### config.mk
export PLATFORM = asap7
export DESIGN_NAME = uart_tx_fifo_flat
export DESIGN_NICKNAME = d
export VERILOG_FILES = /design/src/rtl/uart_pkg.sv /design/src/rtl/uart_tx_fifo_if.sv /design/src/rtl/sync_fifo.sv /design/src/rtl/uart_tx_fifo.sv /design/src/flat_wrapper.sv
export SDC_FILE = /design/constraint.sdc
export NUM_CORES = 1
export LEC_CHECK = 0
export BUFFER_PORTS_ARGS = -buffer_cell BUFx3_ASAP7_75t_R
export CAP_MARGIN = 20
export CORE_ASPECT_RATIO = 0.8
export CORE_MARGIN = 0.75
export CORE_UTILIZATION = 40
export CORNER = BC
export CTS_BUF_LIST = BUFx2_ASAP7_75t_R
export CTS_CLUSTER_SIZE = 24
export DETAILED_ROUTE_END_ITERATION = 7
export GPL_TIMING_DRIVEN = 0
export SLEW_MARGIN = 20
export SYNTH_ARGS = -nofsm -noshare
export SYNTH_HDL_FRONTEND = slang
export SYNTH_SLANG_ARGS = --single-unit
### constraint.sdc
# times in ps, capacitances in fF
create_clock -name clock -period 223 [get_ports clock]
set_input_delay 11.15 -clock clock [delete_from_list [all_inputs] [get_ports clock]]
set_output_delay 11.15 -clock clock [all_outputs]
set_load 2 [all_outputs]
### src/rtl/uart_pkg.sv
// Shared types for the UART transmit path.
// Word width and drain FSM encoding.
package uart_pkg;

  localparam int UART_WORD_BITS = 8;

  typedef enum logic [1:0] {
    IDLE,
    SEND,
    WAIT_DONE,
    GAP
  } uart_tx_state_t;

endpackage

### src/rtl/uart_tx_fifo_if.sv
// Producer and transmitter signals of the buffered UART TX front-end.
// slave is the FIFO side; master is the producer/transmitter side.
interface uart_tx_fifo_if
  import uart_pkg::*;
#(
  parameter int DEPTH_LOG2 = 4
);

  logic [UART_WORD_BITS-1:0] wrData;
  logic                      wrEn;
  logic                      flush;
  logic                      full;
  logic                      empty;
  logic [DEPTH_LOG2:0]       count;
  logic                      overflow;
  logic                      busy;
  logic [UART_WORD_BITS-1:0] txIn;
  logic                      txSend;
  logic                      txSendComplete;

  modport slave (
    input  wrData,
    input  wrEn,
    input  flush,
    input  txSendComplete,
    output full,
    output empty,
    output count,
    output overflow,
    output busy,
    output txIn,
    output txSend
  );

  modport master (
    output wrData,
    output wrEn,
    output flush,
    output txSendComplete,
    input  full,
    input  empty,
    input  count,
    input  overflow,
    input  busy,
    input  txIn,
    input  txSend
  );

endinterface

### src/rtl/sync_fifo.sv
// Single-clock circular FIFO with registered count/full/empty.
// Writes while full and all traffic during flush are dropped.
module sync_fifo #(
  parameter int WIDTH      = 8,
  parameter int DEPTH_LOG2 = 4
) (
  input  logic                  clock,
  input  logic                  reset,
  input  logic                  wr,
  input  logic [WIDTH-1:0]      wr_data,
  input  logic                  rd,
  output logic [WIDTH-1:0]      rd_data,
  input  logic                  flush,
  output logic                  full,
  output logic                  empty,
  output logic [DEPTH_LOG2:0]   count
);

  localparam int DEPTH = 1 << DEPTH_LOG2;
  localparam logic [DEPTH_LOG2:0] DEPTH_C =
    (DEPTH_LOG2+1)'(DEPTH);

  logic [WIDTH-1:0]      mem [DEPTH];
  logic [DEPTH_LOG2-1:0] wptr;
  logic [DEPTH_LOG2-1:0] rptr;
  logic                  wr_ok;
  logic                  rd_ok;
  logic [DEPTH_LOG2:0]   count_n;

  assign wr_ok   = wr && !full && !flush;
  assign rd_ok   = rd && !empty && !flush;
  assign rd_data = mem[rptr];

  always_comb begin
    count_n = count;
    if (wr_ok && !rd_ok)
      count_n = count + 1'b1;
    else if (rd_ok && !wr_ok)
      count_n = count - 1'b1;
  end

  always_ff @(posedge clock) begin
    if (reset || flush) begin
      wptr  <= '0;
      rptr  <= '0;
      count <= '0;
      full  <= 1'b0;
      empty <= 1'b1;
    end else begin
      if (wr_ok)
        wptr <= wptr + 1'b1;
      if (rd_ok)
        rptr <= rptr + 1'b1;
      count <= count_n;
      full  <= (count_n == DEPTH_C);
      empty <= (count_n == '0);
    end
  end

  // Storage needs no reset; the pointers define validity.
  always_ff @(posedge clock) begin
    if (wr_ok)
      mem[wptr] <= wr_data;
  end

endmodule

### src/rtl/uart_tx_fifo.sv
// Buffered front-end for the UART transmitter: FIFO plus drain FSM
// driving the txIn/txSend/txSendComplete handshake.
module uart_tx_fifo
  import uart_pkg::*;
#(
  parameter int DEPTH_LOG2 = 4,
  parameter int GAP_CLKS   = 0
) (
  input  logic           clock,
  input  logic           reset,
  uart_tx_fifo_if.slave  bus
);

  localparam int GW =
    (GAP_CLKS > 1) ? $clog2(GAP_CLKS) : 1;
  localparam logic [GW-1:0] GAP_LAST =
    GW'((GAP_CLKS > 0) ? GAP_CLKS - 1 : 0);

  uart_tx_state_t            state;
  uart_tx_state_t            state_n;
  logic [UART_WORD_BITS-1:0] tx_data;
  logic [UART_WORD_BITS-1:0] tx_data_n;
  logic                      send;
  logic                      send_n;
  logic [GW-1:0]             gap_cnt;
  logic [GW-1:0]             gap_cnt_n;
  logic                      ovf;
  logic                      pop;
  logic [UART_WORD_BITS-1:0] head;
  logic                      fifo_full;
  logic                      fifo_empty;
  logic [DEPTH_LOG2:0]       fifo_count;

  sync_fifo #(
    .WIDTH      (UART_WORD_BITS),
    .DEPTH_LOG2 (DEPTH_LOG2)
  ) u_fifo (
    .clock   (clock),
    .reset   (reset),
    .wr      (bus.wrEn),
    .wr_data (bus.wrData),
    .rd      (pop),
    .rd_data (head),
    .flush   (bus.flush),
    .full    (fifo_full),
    .empty   (fifo_empty),
    .count   (fifo_count)
  );

  always_comb begin
    state_n   = state;
    tx_data_n = tx_data;
    send_n    = 1'b0;
    gap_cnt_n = gap_cnt;
    pop       = 1'b0;
    unique case (state)
      IDLE: begin
        // A flushing queue must not launch its head byte.
        if (!fifo_empty && !bus.flush) begin
          pop       = 1'b1;
          tx_data_n = head;
          send_n    = 1'b1;
          state_n   = SEND;
        end
      end
      SEND: begin
        state_n = WAIT_DONE;
      end
      WAIT_DONE: begin
        if (bus.txSendComplete) begin
          gap_cnt_n = '0;
          state_n   = (GAP_CLKS > 0) ? GAP : IDLE;
        end
      end
      GAP: begin
        if (gap_cnt == GAP_LAST)
          state_n = IDLE;
        else
          gap_cnt_n = gap_cnt + 1'b1;
      end
      default: begin
        state_n = IDLE;
      end
    endcase
  end

  always_ff @(posedge clock) begin
    if (reset) begin
      state   <= IDLE;
      tx_data <= '0;
      send    <= 1'b0;
      gap_cnt <= '0;
      ovf     <= 1'b0;
    end else begin
      state   <= state_n;
      tx_data <= tx_data_n;
      send    <= send_n;
      gap_cnt <= gap_cnt_n;
      ovf     <= bus.wrEn && fifo_full && !bus.flush;
    end
  end

  assign bus.full     = fifo_full;
  assign bus.empty    = fifo_empty;
  assign bus.count    = fifo_count;
  assign bus.overflow = ovf;
  assign bus.busy     = (state != IDLE) || !fifo_empty;
  assign bus.txIn     = tx_data;
  assign bus.txSend   = send;

endmodule

### src/flat_wrapper.sv
// flat-port wrapper written by rule: the top's interface ports become plain ports
module uart_tx_fifo_flat import uart_pkg::*;
#(
  parameter int DEPTH_LOG2 = 4,
  parameter int GAP_CLKS   = 0
)
  (clock, reset, bus_wrData, bus_wrEn, bus_flush, bus_txSendComplete, bus_full, bus_empty, bus_count, bus_overflow, bus_busy, bus_txIn, bus_txSend);
  uart_tx_fifo_if #(.DEPTH_LOG2(DEPTH_LOG2)) bus_i ();
  input  logic clock;
  input  logic reset;
  input wire logic [$bits(bus_i.wrData)-1:0] bus_wrData;
  input wire logic [$bits(bus_i.wrEn)-1:0] bus_wrEn;
  input wire logic [$bits(bus_i.flush)-1:0] bus_flush;
  input wire logic [$bits(bus_i.txSendComplete)-1:0] bus_txSendComplete;
  output wire logic [$bits(bus_i.full)-1:0] bus_full;
  output wire logic [$bits(bus_i.empty)-1:0] bus_empty;
  output wire logic [$bits(bus_i.count)-1:0] bus_count;
  output wire logic [$bits(bus_i.overflow)-1:0] bus_overflow;
  output wire logic [$bits(bus_i.busy)-1:0] bus_busy;
  output wire logic [$bits(bus_i.txIn)-1:0] bus_txIn;
  output wire logic [$bits(bus_i.txSend)-1:0] bus_txSend;
  assign bus_i.wrData = bus_wrData;
  assign bus_i.wrEn = bus_wrEn;
  assign bus_i.flush = bus_flush;
  assign bus_i.txSendComplete = bus_txSendComplete;
  assign bus_full = bus_i.full;
  assign bus_empty = bus_i.empty;
  assign bus_count = bus_i.count;
  assign bus_overflow = bus_i.overflow;
  assign bus_busy = bus_i.busy;
  assign bus_txIn = bus_i.txIn;
  assign bus_txSend = bus_i.txSend;
  uart_tx_fifo #(.DEPTH_LOG2(DEPTH_LOG2), .GAP_CLKS(GAP_CLKS)) u_core (.clock(clock), .reset(reset), .bus(bus_i));
endmodule
# Yosys cells after proc, flatten, opt, wreduce, memory -nomap -nowiden
# Memories as Yosys holds them, arrays and structs flattened. A register that Yosys moved wholly into a read port is not among the register bits.
# Cells that the tools add are included.
dict set report word_totals {
  ff_bits 20
  mem_bits_ro 0
  memories 1
  latch_bits 0
  ramBits 128
  elab_cells 58
}
dict set report classes {
  mul 0
  shift 0
  n_eq_ne 7
  order_cmp 0
  mux 13
  add_sub_neg 5
  reduce_logical 23
  div 0
  bitwise_logic 0
}
# name words word_bits read_ports rd_ports_with_merged_regs write_ports line
set mem_list {}
lappend mem_list {u_core.u_fifo.mem 16 8 1 1 1 sync_fifo.sv:23} ;# logic [WIDTH-1:0] mem [DEPTH];
# op count
set ops {}
lappend ops {{$mux 5} 2}
lappend ops {{$logic_and 1x1->1} 9}
lappend ops {{$add 4x1->4 const B} 2}
lappend ops {{$pmux 2 s4} 1}
lappend ops {{$mux 1} 6}
lappend ops {{$mux 2} 3}
lappend ops {{$add 5x1->5 const B} 1}
lappend ops {{$eq 5x5->1 const B} 1}
lappend ops {{$logic_not 1->1} 5}
lappend ops {{$logic_not 5->1} 1}
lappend ops {{$sub 5x1->5 const B} 1}
lappend ops {{$eq 2x2->1 const B} 2}
lappend ops {{$ne 2x2->1 const B} 2}
lappend ops {{$reduce_and 2->1} 2}
lappend ops {{$reduce_bool 2->1} 2}
lappend ops {{$reduce_and 3->1} 1}
lappend ops {{$eq 2x1->1 const B} 1}
lappend ops {{$logic_not 2->1} 1}
lappend ops {{$logic_or 1x1->1} 2}
lappend ops {{$ne 2x1->1 const B} 1}
lappend ops {{$pmux 1 s2} 1}
lappend ops {{$add 1x1->1 const B} 1}

# Depth between registers and ports, before layout
# Gate-level depths: netlist of run 1.
dict set report logic_depth {
  ltp_word 10
  depth_mapped 8
}

# Modules after synthesis
# A second synthesis of run 1 with hierarchy kept.
dict set report hier_totals {
  hier_cells 868
  area_unflattened_um2 110.079
}
# mod instances seq_area_each_um2 area_per_inst_um2 cells_per_inst
set modules_own_cells {}
lappend modules_own_cells {sync_fifo 1 42.865 102.702 811}
lappend modules_own_cells {uart_tx_fifo 1 3.499 7.377 57}

# Least setup slack after synthesis of run 1
# No wires, ideal clock.
dict set report synth_timing {
  path_type {flip-flop to flip-flop}
  startpoint {register u_core.u_fifo.full}
  endpoint {memory u_core.u_fifo.mem[14][5]}
  path_slack_ps 31.9
  path_stages_with_launch 9
  setup_ps 15.1
  path_buffers 3
  period_less_slack_ps 191.1
  required_time_ps 207.9
  arrival_time_ps 176.0
  cell_sequence {DFFHQNx1 > BUFx6f > NAND2x2 > OR4x2 > OR3x1 > BUFx6f > BUFx12f > NAND2x1 > OA21x2}
}
dict set report synth_via {
  elab_chain_cells 5
}
# element line
set synth_rtl {}
lappend synth_rtl {{from (decl)} sync_fifo.sv:14} ;# output logic full,
lappend synth_rtl {{from (signal assigned)} sync_fifo.sv:55} ;# full <= (count_n == DEPTH_C);
lappend synth_rtl {{$logic_not 1->1} sync_fifo.sv:30} ;# assign wr_ok = wr && !full && !flush;
lappend synth_rtl {{$logic_and 1x1->1 (2 in series)} sync_fifo.sv:30}
lappend synth_rtl {{$mux 1} sync_fifo.sv:62} ;# if (wr_ok)
lappend synth_rtl {{$mux 1 (not written as such)} sync_fifo.sv:63} ;# mem[wptr] <= wr_data;
lappend synth_rtl {{to (decl)} sync_fifo.sv:23}
# Every way passes these cells.

# Worst setup path in the final report of run 1
dict set report layout_timing {
  startpoint {register u_core.u_fifo.wptr[1]}
  endpoint {memory u_core.u_fifo.mem[4][7]}
}
# element line
set layout_lines {}
lappend layout_lines {{from (decl)} sync_fifo.sv:24} ;# logic [DEPTH_LOG2-1:0] wptr;
lappend layout_lines {{from (signal assigned)} sync_fifo.sv:51} ;# wptr <= wptr + 1'b1;
# Straight into the memory's write port.

==> metrics.yaml, run 1 <==
grt_pass1_vias: 6525
dr.first_iter.drc_count: 215
yosysWarnings: 1
numCtsBuffers: 17
fin_crit_sh_pct: 94.55
io_buffer_count: 29
stdcell_count: 991
cts_buffer_depth: 2
synth-seq-cells: 155
status: "complete, no violations"
r2r-end: "u_core.u_fifo.mem[4][7]$_DFFE_PP_"
finalClockSkew_ps: 5.845
p_leak_nw: 78.00
slew_headroom_pct: 80.29
avgSynthCellArea_um2: 0.1322
wl_per_cell_um: 2.397
grt_max_degree: 17
synth_seq_area_share_pct: 43.83
synth_top_area_cell: "DFFHQNx1"
hold_class: "input pin to flip-flop"
drc_errors: 0
grt_usage_pct: 9.521
intPower_mw: 1.400
area_growth_pct: 11.30
worst_pin_slew_ps: 63.09
place.gp.congestion: 0.5880
rows: 52
async_flop_share_pct: 0
fin_area_um2: 114.8
p_seq_share_pct: 58.0
crit_path_max_fanout: 10
synth_comb_area_leader: "compound AO/OA/AOI/OAI gates"
clk_pin_slew_ps: 37
die_h_um: 15.86
syn_inst: 780
setup_viol: 0
rsz0062_at_grt: "no"
dieArea_um2: 308.5
clkLatencyLatePin_ps: 64
hpwlAfterDp_um: 1694
p_switching_mw: 0.5782
dp.cells: 913
startpoint: "u_core.u_fifo.wptr[1]$_SDFFE_PP0P_"
cts_tree: "built"
hold_viol_final: 0
vias: 7302
comb_power_share_pct: 11.6
cts_sinks: 155
rr_startpoint: "u_core.u_fifo.wptr[1]$_SDFFE_PP0P_"
endpoint: "u_core.u_fifo.mem[4][7]$_DFFE_PP_"
worstSetupPathType: "flip-flop to flip-flop"
vias_per_cell: 7.368
end_kind: "flip-flop"
critPathLaunchType: "flip-flop"
placed_area_um2: 108.7
synthXorXnorAreaFrac_pct: 1.244
htree_levels: 4
io_pins: 31
maxCapViolCount: 0
cts_setup_buffers: 0
overflow: 0
cts_root_buffer: "BUFx2"
n_antenna_cell: 0
core-area_um2: 251.7
nets: 887
period_minus_slack_ps: 210.8
required_ps: 278
grt_pass1_wl_um: 3569
layout-drive-gt1-share_pct: 36.08
synth-main-ff-cell: "DFFHQNx1"
die_w_um: 19.45
start_util_pct: 40.96
power.total_mw: 1.979
synth_area_um2: 103.1
fin_tns_setup_ps: 0
critPathArrivalTime_ps: 266
rr_worst_depth: 6
power.density_nw_per_um2: 17240
finalMaxSlewViolations: 0
synthAdderAreaFrac_pct: 0
vdd_drop_max_mv: 4.784
synth_area_leaders: "DFFHQNx1 44%, AO21x1 12%, NOR2x1 8.0%"
synth_commonest_cells: "155 x DFFHQNx1, 145 x AO21x1, 94 x NOR2x1, 69 x AND2x2, 59 x NAND2x1"
antenna_left: 0
first_pass_iters: 4
synth-simple-area-share_pct: 23.12
syn_nets: 793
fmax_ghz: 4.743
hold_ws_ps: 3.986
clkPwrFrac_pct: 30.4
synthMostInstantiatedCell: "DFFHQNx1"
rrSetupSlack_ps: 12
yosys.cell_types.count: 34
synth_compound_area_share_pct: 24.89
p_sw_share_pct: 29.22
wl_um: 2375
yosysTopAreaCellShare_pct: 43.83
-- repair_timing --
| item | 4_1_cts | 5_1_grt |
|---|---|---|
| hold endpoints to repair | 136 | 12 |
| gates resized for setup | 0 | 1 |
| setup endpoints to repair | 0 | 6 |
| hold buffers | 42 | 4 |
-- cell families (layout without fill, tap and decap cells) --
kind of cell,Yosys count,after routing
AOI/OAI and AO/OA,255,255
and+or+nand+nor,265,265
DFF,155,155
xor gates and xnor gates,8,8
buffers and inverters,97,204
-- worst min-delay path by stage --
stage | start | end | slack (ps) | cells after the start
global route | bus_wrData[1] | u_core.u_fifo.mem[10][1]$_DFFE_PP_ | 0.1 | 5
finish | bus_wrData[2] | u_core.u_fifo.mem[9][2]$_DFFE_PP_ | 4 | 5
floorplan | bus_wrEn | u_core.bus.overflow$_SDFF_PP0_ | 11 | 1
global placement | bus_wrEn | u_core.bus.overflow$_SDFF_PP0_ | 30 | 2
detailed placement | bus_wrEn | u_core.bus.overflow$_SDFF_PP0_ | 30 | 2
CTS | reset | u_core.state[1]$_SDFFE_PP0P_ | 0.4 | 5
-- cell usage in the layout (no fill, tap or decap), types with 2 or more instances in the layout --
master	count
DFFHQNx1	155
AO21x1	145
BUFx2	96
NOR2x1	94
AND2x2	69
NAND2x1	59
OA21x2	49
BUFx3	47
INVx1	33
OAI21x1	20
AO221x1	14
AND3x1	12
AO22x1	9
XNOR2x2	8
OR3x1	7
OA33x2	7
BUFx6f	6
AND4x1	5
INVx6	5
OR2x2	4
OA211x2	4
BUFx4f	4
NOR2x2	4
INVx5	4
INVx4	4
INVx2	3
AND5x1	3
OR4x1	3
AO32x1	2
OR5x1	2
AOI21x1	2
AO33x2	2
-- sequential cells by signal, indices dropped and copies added, names as in the netlist, 2 cells and up --
| name | cells |
|---|---|
| u_core.u_fifo.mem | 128 |
| u_core.bus.txIn | 8 |
| u_core.u_fifo.count | 5 |
| u_core.u_fifo.rptr | 4 |
| u_core.u_fifo.wptr | 4 |
| u_core.state | 2 |
-- routing by layer --
| layer | wire length, µm | GRT usage, % | vias up |
|---|---|---|---|
| M7 | 0 | 0 | - |
| M2 | 1039 | 23.91 | 4027 |
| M1 | - | - | 2823 |
| M4 | 212 | 2.726 | 39 |
| M5 | 31 | 1.491 | 0 |
| M6 | 0 | 0 | 0 |
| M3 | 1091 | 18.14 | 413 |
-- power by group through the flow --
stage / clock network [mW] / logic (mW) / registers, mW
global placement: 0 / 0.211 / 1.19
detailed placement: 0 / 0.212 / 1.19
finish: 0.602 / 0.229 / 1.15
global route: 0.644 / 0.239 / 1.15
CTS: 0.606 / 0.228 / 1.15
floorplan: 0 / 0.174 / 1.18
-- area by class of cell --
| class | count | area, µm² |
|---|---|---|
| clock buffers | 17 | 1.239 |
| well taps | 104 | 3.033 |
| plain buffers | 62 | 5.584 |
| flip-flops and latches | 155 | 45.20 |
| multi-input cells | 528 | 50.78 |
| repair buffers | 75 | 5.890 |
| inverters | 35 | 1.560 |
| fillers | 1249 | 137.0 |
| clock inverters | 15 | 1.473 |
-- per-stage QoR --
stage | util (%) | setup WS [ps]
6_report | 45.59 | 12.16
5_1_grt | 45.59 | 6.725
4_1_cts | 45.47 | 5.031
3_5_place_dp | 43.18 | 7.843
3_3_place_gp | 43.18 | 8.716
2_1_floorplan | - | 31.89
-- worst max-delay path, stage by stage (launching register included) --
cell	delay, ps
DFFHQNx1	59
AND5x1	41
AND3x1	25
BUFx3	22
BUFx3	24
AO21x1	16
BUFx2	13
No activity file was read; power rests on OpenSTA's default activity.
==> inputs of run 2 (changes only) <==
SKIP_LAST_GASP = 1   (was default)
clock period = 180 ps   (was 223 ps; I/O delays follow)
==> run 2 against run 1 <==
Against the previous run: highest routed layer unchanged; sequential cell count unchanged; sequential power grew 24%; largest power group unchanged; combinational power is 33% higher; the flow now finishes with violations (negative setup slack).
==> metrics.yaml, run 2 (synthesized netlist as in run 1, its figures left out) <==
slew_headroom_pct: 81.02  # was 80.29%
multiInputGateArea_um2: 55.48  # was 50.78 µm²
status: "finished, violations left"  # was complete, no violations
violations: "negative setup slack"
place.gp.congestion: 0.5819  # was 0.5880
start_util_pct: 40.96  # unchanged
end_kind: "flip-flop"  # unchanged
grt_pass1_vias: 6773  # was 6525
rsz0062_at_grt: "yes"  # was no
largest_reg_flops: 128  # unchanged
worstHoldPathCells: 6  # was 5
vdd_drop_max_mv: 6.069  # was 4.784 mV
drc_errors: 0  # unchanged
n_antenna_cell: 0  # unchanged
rr_startpoint: "u_core.u_fifo.full$_SDFF_PP0_"  # was u_core.u_fifo.wptr[1]$_SDFFE_PP0P_
clk_pin_slew_ps: 34  # was 37 ps
grt_usage_pct: 9.814  # was 9.521%
hold_viol_final: 0  # unchanged
die_h_um: 15.86  # unchanged
finalClockSkew_ps: 6.060  # was 5.845 ps
first_pass_iters: 4  # unchanged
holdPathEnd: "u_core.u_fifo.mem[7][7]$_DFFE_PP_"  # was u_core.u_fifo.mem[9][2]$_DFFE_PP_
p_leak_nw: 99.28  # was 78.00 nW
fin_crit_sh_pct: 108.4  # was 94.55%
crit_slowest_cell: "DFFHQNx1"  # unchanged
intPower_mw: 1.756  # was 1.400 mW
clkLatencyLatePin_ps: 65  # was 64 ps
placed_area_um2: 109.4  # was 108.7 µm²
rows: 52  # unchanged
fin_ws_ps: -15.19  # was 12.16 ps
final_common_cell: "DFFHQNx1"  # unchanged
crit_path_max_fanout: 4  # was 10
n_fill_cell: 1218  # was 1249
area_growth_pct: 23.78  # was 11.30%
p_seq_share_pct: 57.4  # was 58.0%
overflow: 0  # unchanged
rr_worst_depth: 8  # was 6
nets: 931  # was 887
seq_area_um2: 45.24  # was 45.20 µm²
io_buffer_count: 29  # unchanged
die_w_um: 19.45  # unchanged
core-area_um2: 251.7  # unchanged
power.density_nw_per_um2: 19500  # was 17240 nW/µm²
vias: 7549  # was 7302
cts_root_buffer: "BUFx2"  # unchanged
htree_levels: 4  # unchanged
grt_pass1_wl_um: 3693  # was 3569 µm
wl_per_cell_um: 2.399  # was 2.397 µm
worstPathCellList: "BUFx6f > NAND2x2 > OR4x2 > OR3x1 > BUFx6f > BUFx6f > NAND2x1 > OA21x2"  # was AND5x1 > AND3x1 > BUFx3 > BUFx3 > AO21x1 > BUFx2
fin_area_um2: 127.6  # was 114.8 µm²
critPathLaunchType: "flip-flop"  # unchanged
worst_pin_slew_ps: 60.75  # was 63.09 ps
cts_buffer_depth: 2  # unchanged
antenna_left: 0  # unchanged
io_pins: 31  # unchanged
r2r-end: "u_core.u_fifo.mem[14][2]$_DFFE_PP_"  # was u_core.u_fifo.mem[4][7]$_DFFE_PP_
dpl_worst_slack_ps: -22.68  # was 7.843 ps
clkPwrFrac_pct: 30.4  # about the same
setup_viol: 74  # was 0
timing.critical_path.mode_cell: "BUFx6f"  # was BUFx3
wl_um: 2483  # was 2375 µm
layout-drive-gt1-share_pct: 47.37  # was 36.08%
finalMaxSlewViolations: 0  # unchanged
cts_sinks: 155  # unchanged
rrSetupSlack_ps: -15  # was 12 ps
top_register: "u_core.u_fifo.mem"  # unchanged
fmax_ghz: 5.123  # was 4.743 GHz
slowest_delay_ps: 44  # was 59 ps
cts_tree: "built"  # unchanged
hold_class: "input pin to flip-flop"  # unchanged
maxCapViolCount: 0  # unchanged
numCtsBuffers: 17  # unchanged
dr.first_iter.drc_count: 135  # was 215
comb_power_share_pct: 12.2  # was 11.6%
vias_per_cell: 7.294  # was 7.368
hold_path.startpoint: "bus_wrData[7]"  # was bus_wrData[2]
period_minus_slack_ps: 195.2  # was 210.8 ps
required_ps: 234  # was 278 ps
layout_common_cells: "152 x DFFHQNx1, 145 x AO21x1, 78 x BUFx2"  # was 155 x DFFHQNx1, 145 x AO21x1, 96 x BUFx2
critPathArrivalTime_ps: 249  # was 266 ps
grt_max_degree: 17  # unchanged
worstSetupPathType: "flip-flop to flip-flop"  # unchanged
p_sw_share_pct: 29.43  # was 29.22%
hold_ws_ps: 4.521  # was 3.986 ps
p_switching_mw: 0.7325  # was 0.5782 mW
dieArea_um2: 308.5  # unchanged
hpwlAfterDp_um: 1719  # was 1694 µm
==> run 2: worst max-delay path by stage <==
stage / startpoint / endpoint / cells past startpoint
after floorplan: u_core.u_fifo.full$_SDFF_PP0_ / u_core.u_fifo.mem[14][5]$_DFFE_PP_ / 8
after global placement: u_core.u_fifo.rptr[0]$_SDFFE_PP0P_ / u_core.bus.txIn[2]$_SDFFE_PP0P_ / 6
after detailed placement: u_core.u_fifo.rptr[0]$_SDFFE_PP0P_ / u_core.bus.txIn[2]$_SDFFE_PP0P_ / 6
after CTS: u_core.u_fifo.rptr[0]$_SDFFE_PP0P_ / u_core.bus.txIn[2]$_SDFFE_PP0P_ / 7
after global routing: u_core.u_fifo.rptr[0]$_SDFFE_PP0P_ / u_core.bus.txIn[4]$_SDFFE_PP0P_ / 7
final: u_core.u_fifo.full$_SDFF_PP0_ / u_core.u_fifo.mem[14][2]$_DFFE_PP_ / 8
==> run 2: worst max-delay path, delay by kind of cell, from the launching register on <==
family / cells / cell delay, ps
and+or+nand+nor: 4 / 77
buffers and inverters: 3 / 46
DFF: 1 / 44
AOI/OAI and AO/OA: 1 / 17
==> run 2: final cells by class <==
class	instances	share of cell area, %
Multi-Input combinational cell	528	43.47
Sequential cell	155	35.45
Timing Repair Buffer	128	9.904
Clock inverter	14	1.268
Buffer	53	5.220
Inverter	35	1.291
Clock buffer	18	1.028
Tap cell	104	2.376
==> run 2: power groups by stage <==
stage / sequential (mW) / clock [mW] / combinational [mW]
2_1_floorplan: 1.47 / 0 / 0.217
3_3_place_gp: 1.47 / 0 / 0.263
3_5_place_dp: 1.47 / 0 / 0.265
4_1_cts: 1.42 / 0.756 / 0.295
5_1_grt: 1.43 / 0.797 / 0.317
6_report: 1.43 / 0.756 / 0.305
==> run 2: timing repair <==
item	CTS	global route
resized for setup	97	70
cloned	9	2
pin swaps	21	17
setup buffers	36	10
setup endpoints to repair	137	117
endpoints found under the hold margin	137	2
hold buffers	41	2
==> run 2: metrics by stage <==
| step | utilization, % | TNS (ps) | instances | total power, mW |
|---|---|---|---|---|
| 2_1_floorplan | - | -24.76 | 780 | 1.683 |
| 3_3_place_gp | 43.48 | -1069 | 913 | 1.735 |
| 3_5_place_dp | 43.48 | -1289 | 913 | 1.737 |
| 4_1_cts | 48.91 | -491.8 | 1024 | 2.475 |
| 5_1_grt | 50.71 | -850.5 | 1035 | 2.546 |
| 6_report | 50.71 | -514.9 | 1035 | 2.489 |
==> run 2: per-layer routing <==
metal	wire (µm)	track usage, %	vias to the layer above
M5	51	2.182	0
M6	0	0	0
M4	222	2.450	46
M3	1145	18.72	414
M1	-	-	2910
M7	0	0	-
M2	1062	24.42	4179
==> inputs of run 3 (changes only) <==
RECOVER_POWER = 50   (was default)
==> run 3 against run 2 <==
Against the previous run: the flow still finishes with violations (negative setup slack); fmax unchanged; critical path depth did not move; sequential power about the same; sequential cell count stayed put; critical path type unchanged; largest power group unchanged.
==> metrics.yaml, run 3 (synthesized netlist as in run 1, its figures left out) <==
multiInputGateArea_um2: 55.48  # unchanged
place.gp.congestion: 0.5819  # unchanged
power.density_nw_per_um2: 19510  # was 19500 nW/µm²
seq_area_um2: 45.24  # unchanged
final_common_cell: "DFFHQNx1"  # unchanged
final_util_pct: 50.66  # was 50.71%
numCtsBuffers: 17  # unchanged
critPathLaunchType: "flip-flop"  # unchanged
vdd_drop_max_mv: 6.069  # about the same
hpwlAfterDp_um: 1719  # unchanged
endpoint: "u_core.u_fifo.mem[14][2]$_DFFE_PP_"  # unchanged
fin_crit_sh_pct: 108.4  # unchanged
stdcell_count: 1035  # unchanged
layout_common_cells: "152 x DFFHQNx1, 145 x AO21x1, 86 x BUFx2"  # was 152 x DFFHQNx1, 145 x AO21x1, 78 x BUFx2
fmax_ghz: 5.123  # unchanged
grt_pass1_wl_um: 3693  # unchanged
dp.cells: 913  # unchanged
cts_buffer_depth: 2  # unchanged
vias_per_cell: 7.296  # was 7.294
worstPathCellList: "BUFx6f > NAND2x2 > OR4x2 > OR3x1 > BUFx6f > BUFx6f > NAND2x1 > OA21x2"  # unchanged
antenna_left: 0  # unchanged
grt_max_degree: 17  # unchanged
p_seq_share_pct: 57.4  # about the same
io_pins: 31  # unchanged
slew_headroom_pct: 81.02  # unchanged
rrSetupSlack_ps: -15  # about the same
first_pass_iters: 4  # unchanged
cts_sinks: 155  # unchanged
largest_reg_flops: 128  # unchanged
grt_pass1_vias: 6773  # unchanged
clkLatencyLatePin_ps: 65  # about the same
finalMaxSlewViolations: 0  # unchanged
htree_levels: 4  # unchanged
hold_class: "input pin to flip-flop"  # unchanged
rows: 52  # unchanged
crit_path_max_fanout: 4  # unchanged
required_ps: 234  # about the same
clkPwrFrac_pct: 30.4  # about the same
start_util_pct: 40.96  # unchanged
overflow: 0  # unchanged
n_fill_cell: 1218  # unchanged
fin_ws_ps: -15.19  # unchanged
setup_viol: 74  # unchanged
cts_tree: "built"  # unchanged
cts_root_buffer: "BUFx2"  # unchanged
hold_viol_final: 0  # unchanged
rr_worst_depth: 8  # unchanged
slowest_delay_ps: 44  # about the same
status: "finished, violations left"  # unchanged
wl_per_cell_um: 2.399  # unchanged
n_antenna_cell: 0  # unchanged
area_growth_pct: 23.67  # was 23.78%
worstSetupPathType: "flip-flop to flip-flop"  # unchanged
startpoint: "u_core.u_fifo.full$_SDFF_PP0_"  # unchanged
maxCapViolCount: 0  # unchanged
violations: "negative setup slack"  # unchanged
vias: 7551  # was 7549
nets: 931  # unchanged
critPathArrivalTime_ps: 249  # about the same
finalClockSkew_ps: 6.060  # unchanged
die_w_um: 19.45  # unchanged
dieArea_um2: 308.5  # unchanged
drc_errors: 0  # unchanged
period_minus_slack_ps: 195.2  # unchanged
comb_power_share_pct: 12.2  # about the same
grt_usage_pct: 9.814  # unchanged
wl_um: 2483  # unchanged
dr.first_iter.drc_count: 135  # unchanged
intPower_mw: 1.756  # about the same
rsz0062_at_grt: "yes"  # unchanged
p_leak_nw: 99.01  # was 99.28 nW
rr_startpoint: "u_core.u_fifo.full$_SDFF_PP0_"  # unchanged
r2r-end: "u_core.u_fifo.mem[14][2]$_DFFE_PP_"  # unchanged
worst_pin_slew_ps: 60.75  # unchanged
clk_pin_slew_ps: 34  # about the same
core-area_um2: 251.7  # unchanged
p_switching_mw: 0.7324  # was 0.7325 mW
p_sw_share_pct: 29.44  # was 29.43%
layout-drive-gt1-share_pct: 47.37  # unchanged
top_register: "u_core.u_fifo.mem"  # unchanged
timing.critical_path.mode_cell: "BUFx6f"  # unchanged
crit_slowest_cell: "DFFHQNx1"  # unchanged
end_kind: "flip-flop"  # unchanged
io_buffer_count: 29  # unchanged
die_h_um: 15.86  # unchanged
run 3: changes by cell type in the layout (fill, tap and decap cells not counted):
cell   previous run  this run
BUFx3            59        51
BUFx2            78        86
run 3: worst max-delay path, delay by kind of cell, from the launching register on:
kind	cells	cell delay [ps]
simple gates	4	77
buf+inv	3	46
flops	1	44
compound gates	1	17
run 3: final cells by class:
| cell class | count | share of cell area, % |
|---|---|---|
| Buffer | 53 | 5.225 |
| Clock buffer | 18 | 1.029 |
| Clock inverter | 14 | 1.269 |
| Inverter | 35 | 1.292 |
| Multi-Input combinational cell | 528 | 43.51 |
| Sequential cell | 155 | 35.48 |
| Tap cell | 104 | 2.378 |
| Timing Repair Buffer | 128 | 9.822 |
run 3: through the flow:
stage	cell area, µm²	power [mW]	hold WS (ps)	setup slack (ps)	TNS [ps]
after floorplan	103.9	1.683	9.008	-8.712	-24.76
after global placement	109.4	1.735	27.85	-21.76	-1069
after detailed placement	109.4	1.737	28.03	-22.68	-1289
after CTS	123.1	2.475	0.2116	-14.13	-491.8
after global routing	127.5	2.545	0.2067	-19.93	-850.5
final	127.5	2.488	4.521	-15.19	-514.9
run 3: power groups by stage:
stage	combinational [mW]	sequential [mW]	clock (mW)
after floorplan	0.217	1.47	0
after detailed placement	0.265	1.47	0
after global placement	0.263	1.47	0
after global routing	0.316	1.43	0.797
after CTS	0.295	1.42	0.756
final	0.304	1.43	0.756
run 3: how the worst min path moves through the flow:
stage	cells after the start	start	slack (ps)	endpoint
3_3_place_gp	2	bus_wrEn	28	u_core.bus.overflow$_SDFF_PP0_
2_1_floorplan	1	bus_wrEn	9	u_core.bus.overflow$_SDFF_PP0_
4_1_cts	5	reset	0.2	u_core.state[1]$_SDFFE_PP0P_
6_report	6	bus_wrData[7]	5	u_core.u_fifo.mem[7][7]$_DFFE_PP_
5_1_grt	6	bus_wrData[7]	0.2	u_core.u_fifo.mem[7][7]$_DFFE_PP_
3_5_place_dp	2	bus_wrEn	28	u_core.bus.overflow$_SDFF_PP0_
run 3: per-layer routing:
layer / track usage, % / vias to the layer above / wire length (µm)
M3: 18.72 / 414 / 1146
M6: 0 / 0 / 0
M5: 2.182 / 0 / 50
M1: - / 2910 / -
M4: 2.450 / 46 / 223
M7: 0 / - / 0
M2: 24.42 / 4181 / 1062
run 3: timing repair:
| item | 4_1_cts | 5_1_grt |
|---|---|---|
| gates cloned | 9 | 2 |
| endpoints found under the hold margin | 137 | 2 |
| hold buffers | 41 | 2 |
| gates resized for setup | 97 | 70 |
| pin swaps | 21 | 17 |
| setup buffers | 36 | 10 |
| endpoints found under the setup margin | 137 | 117 |
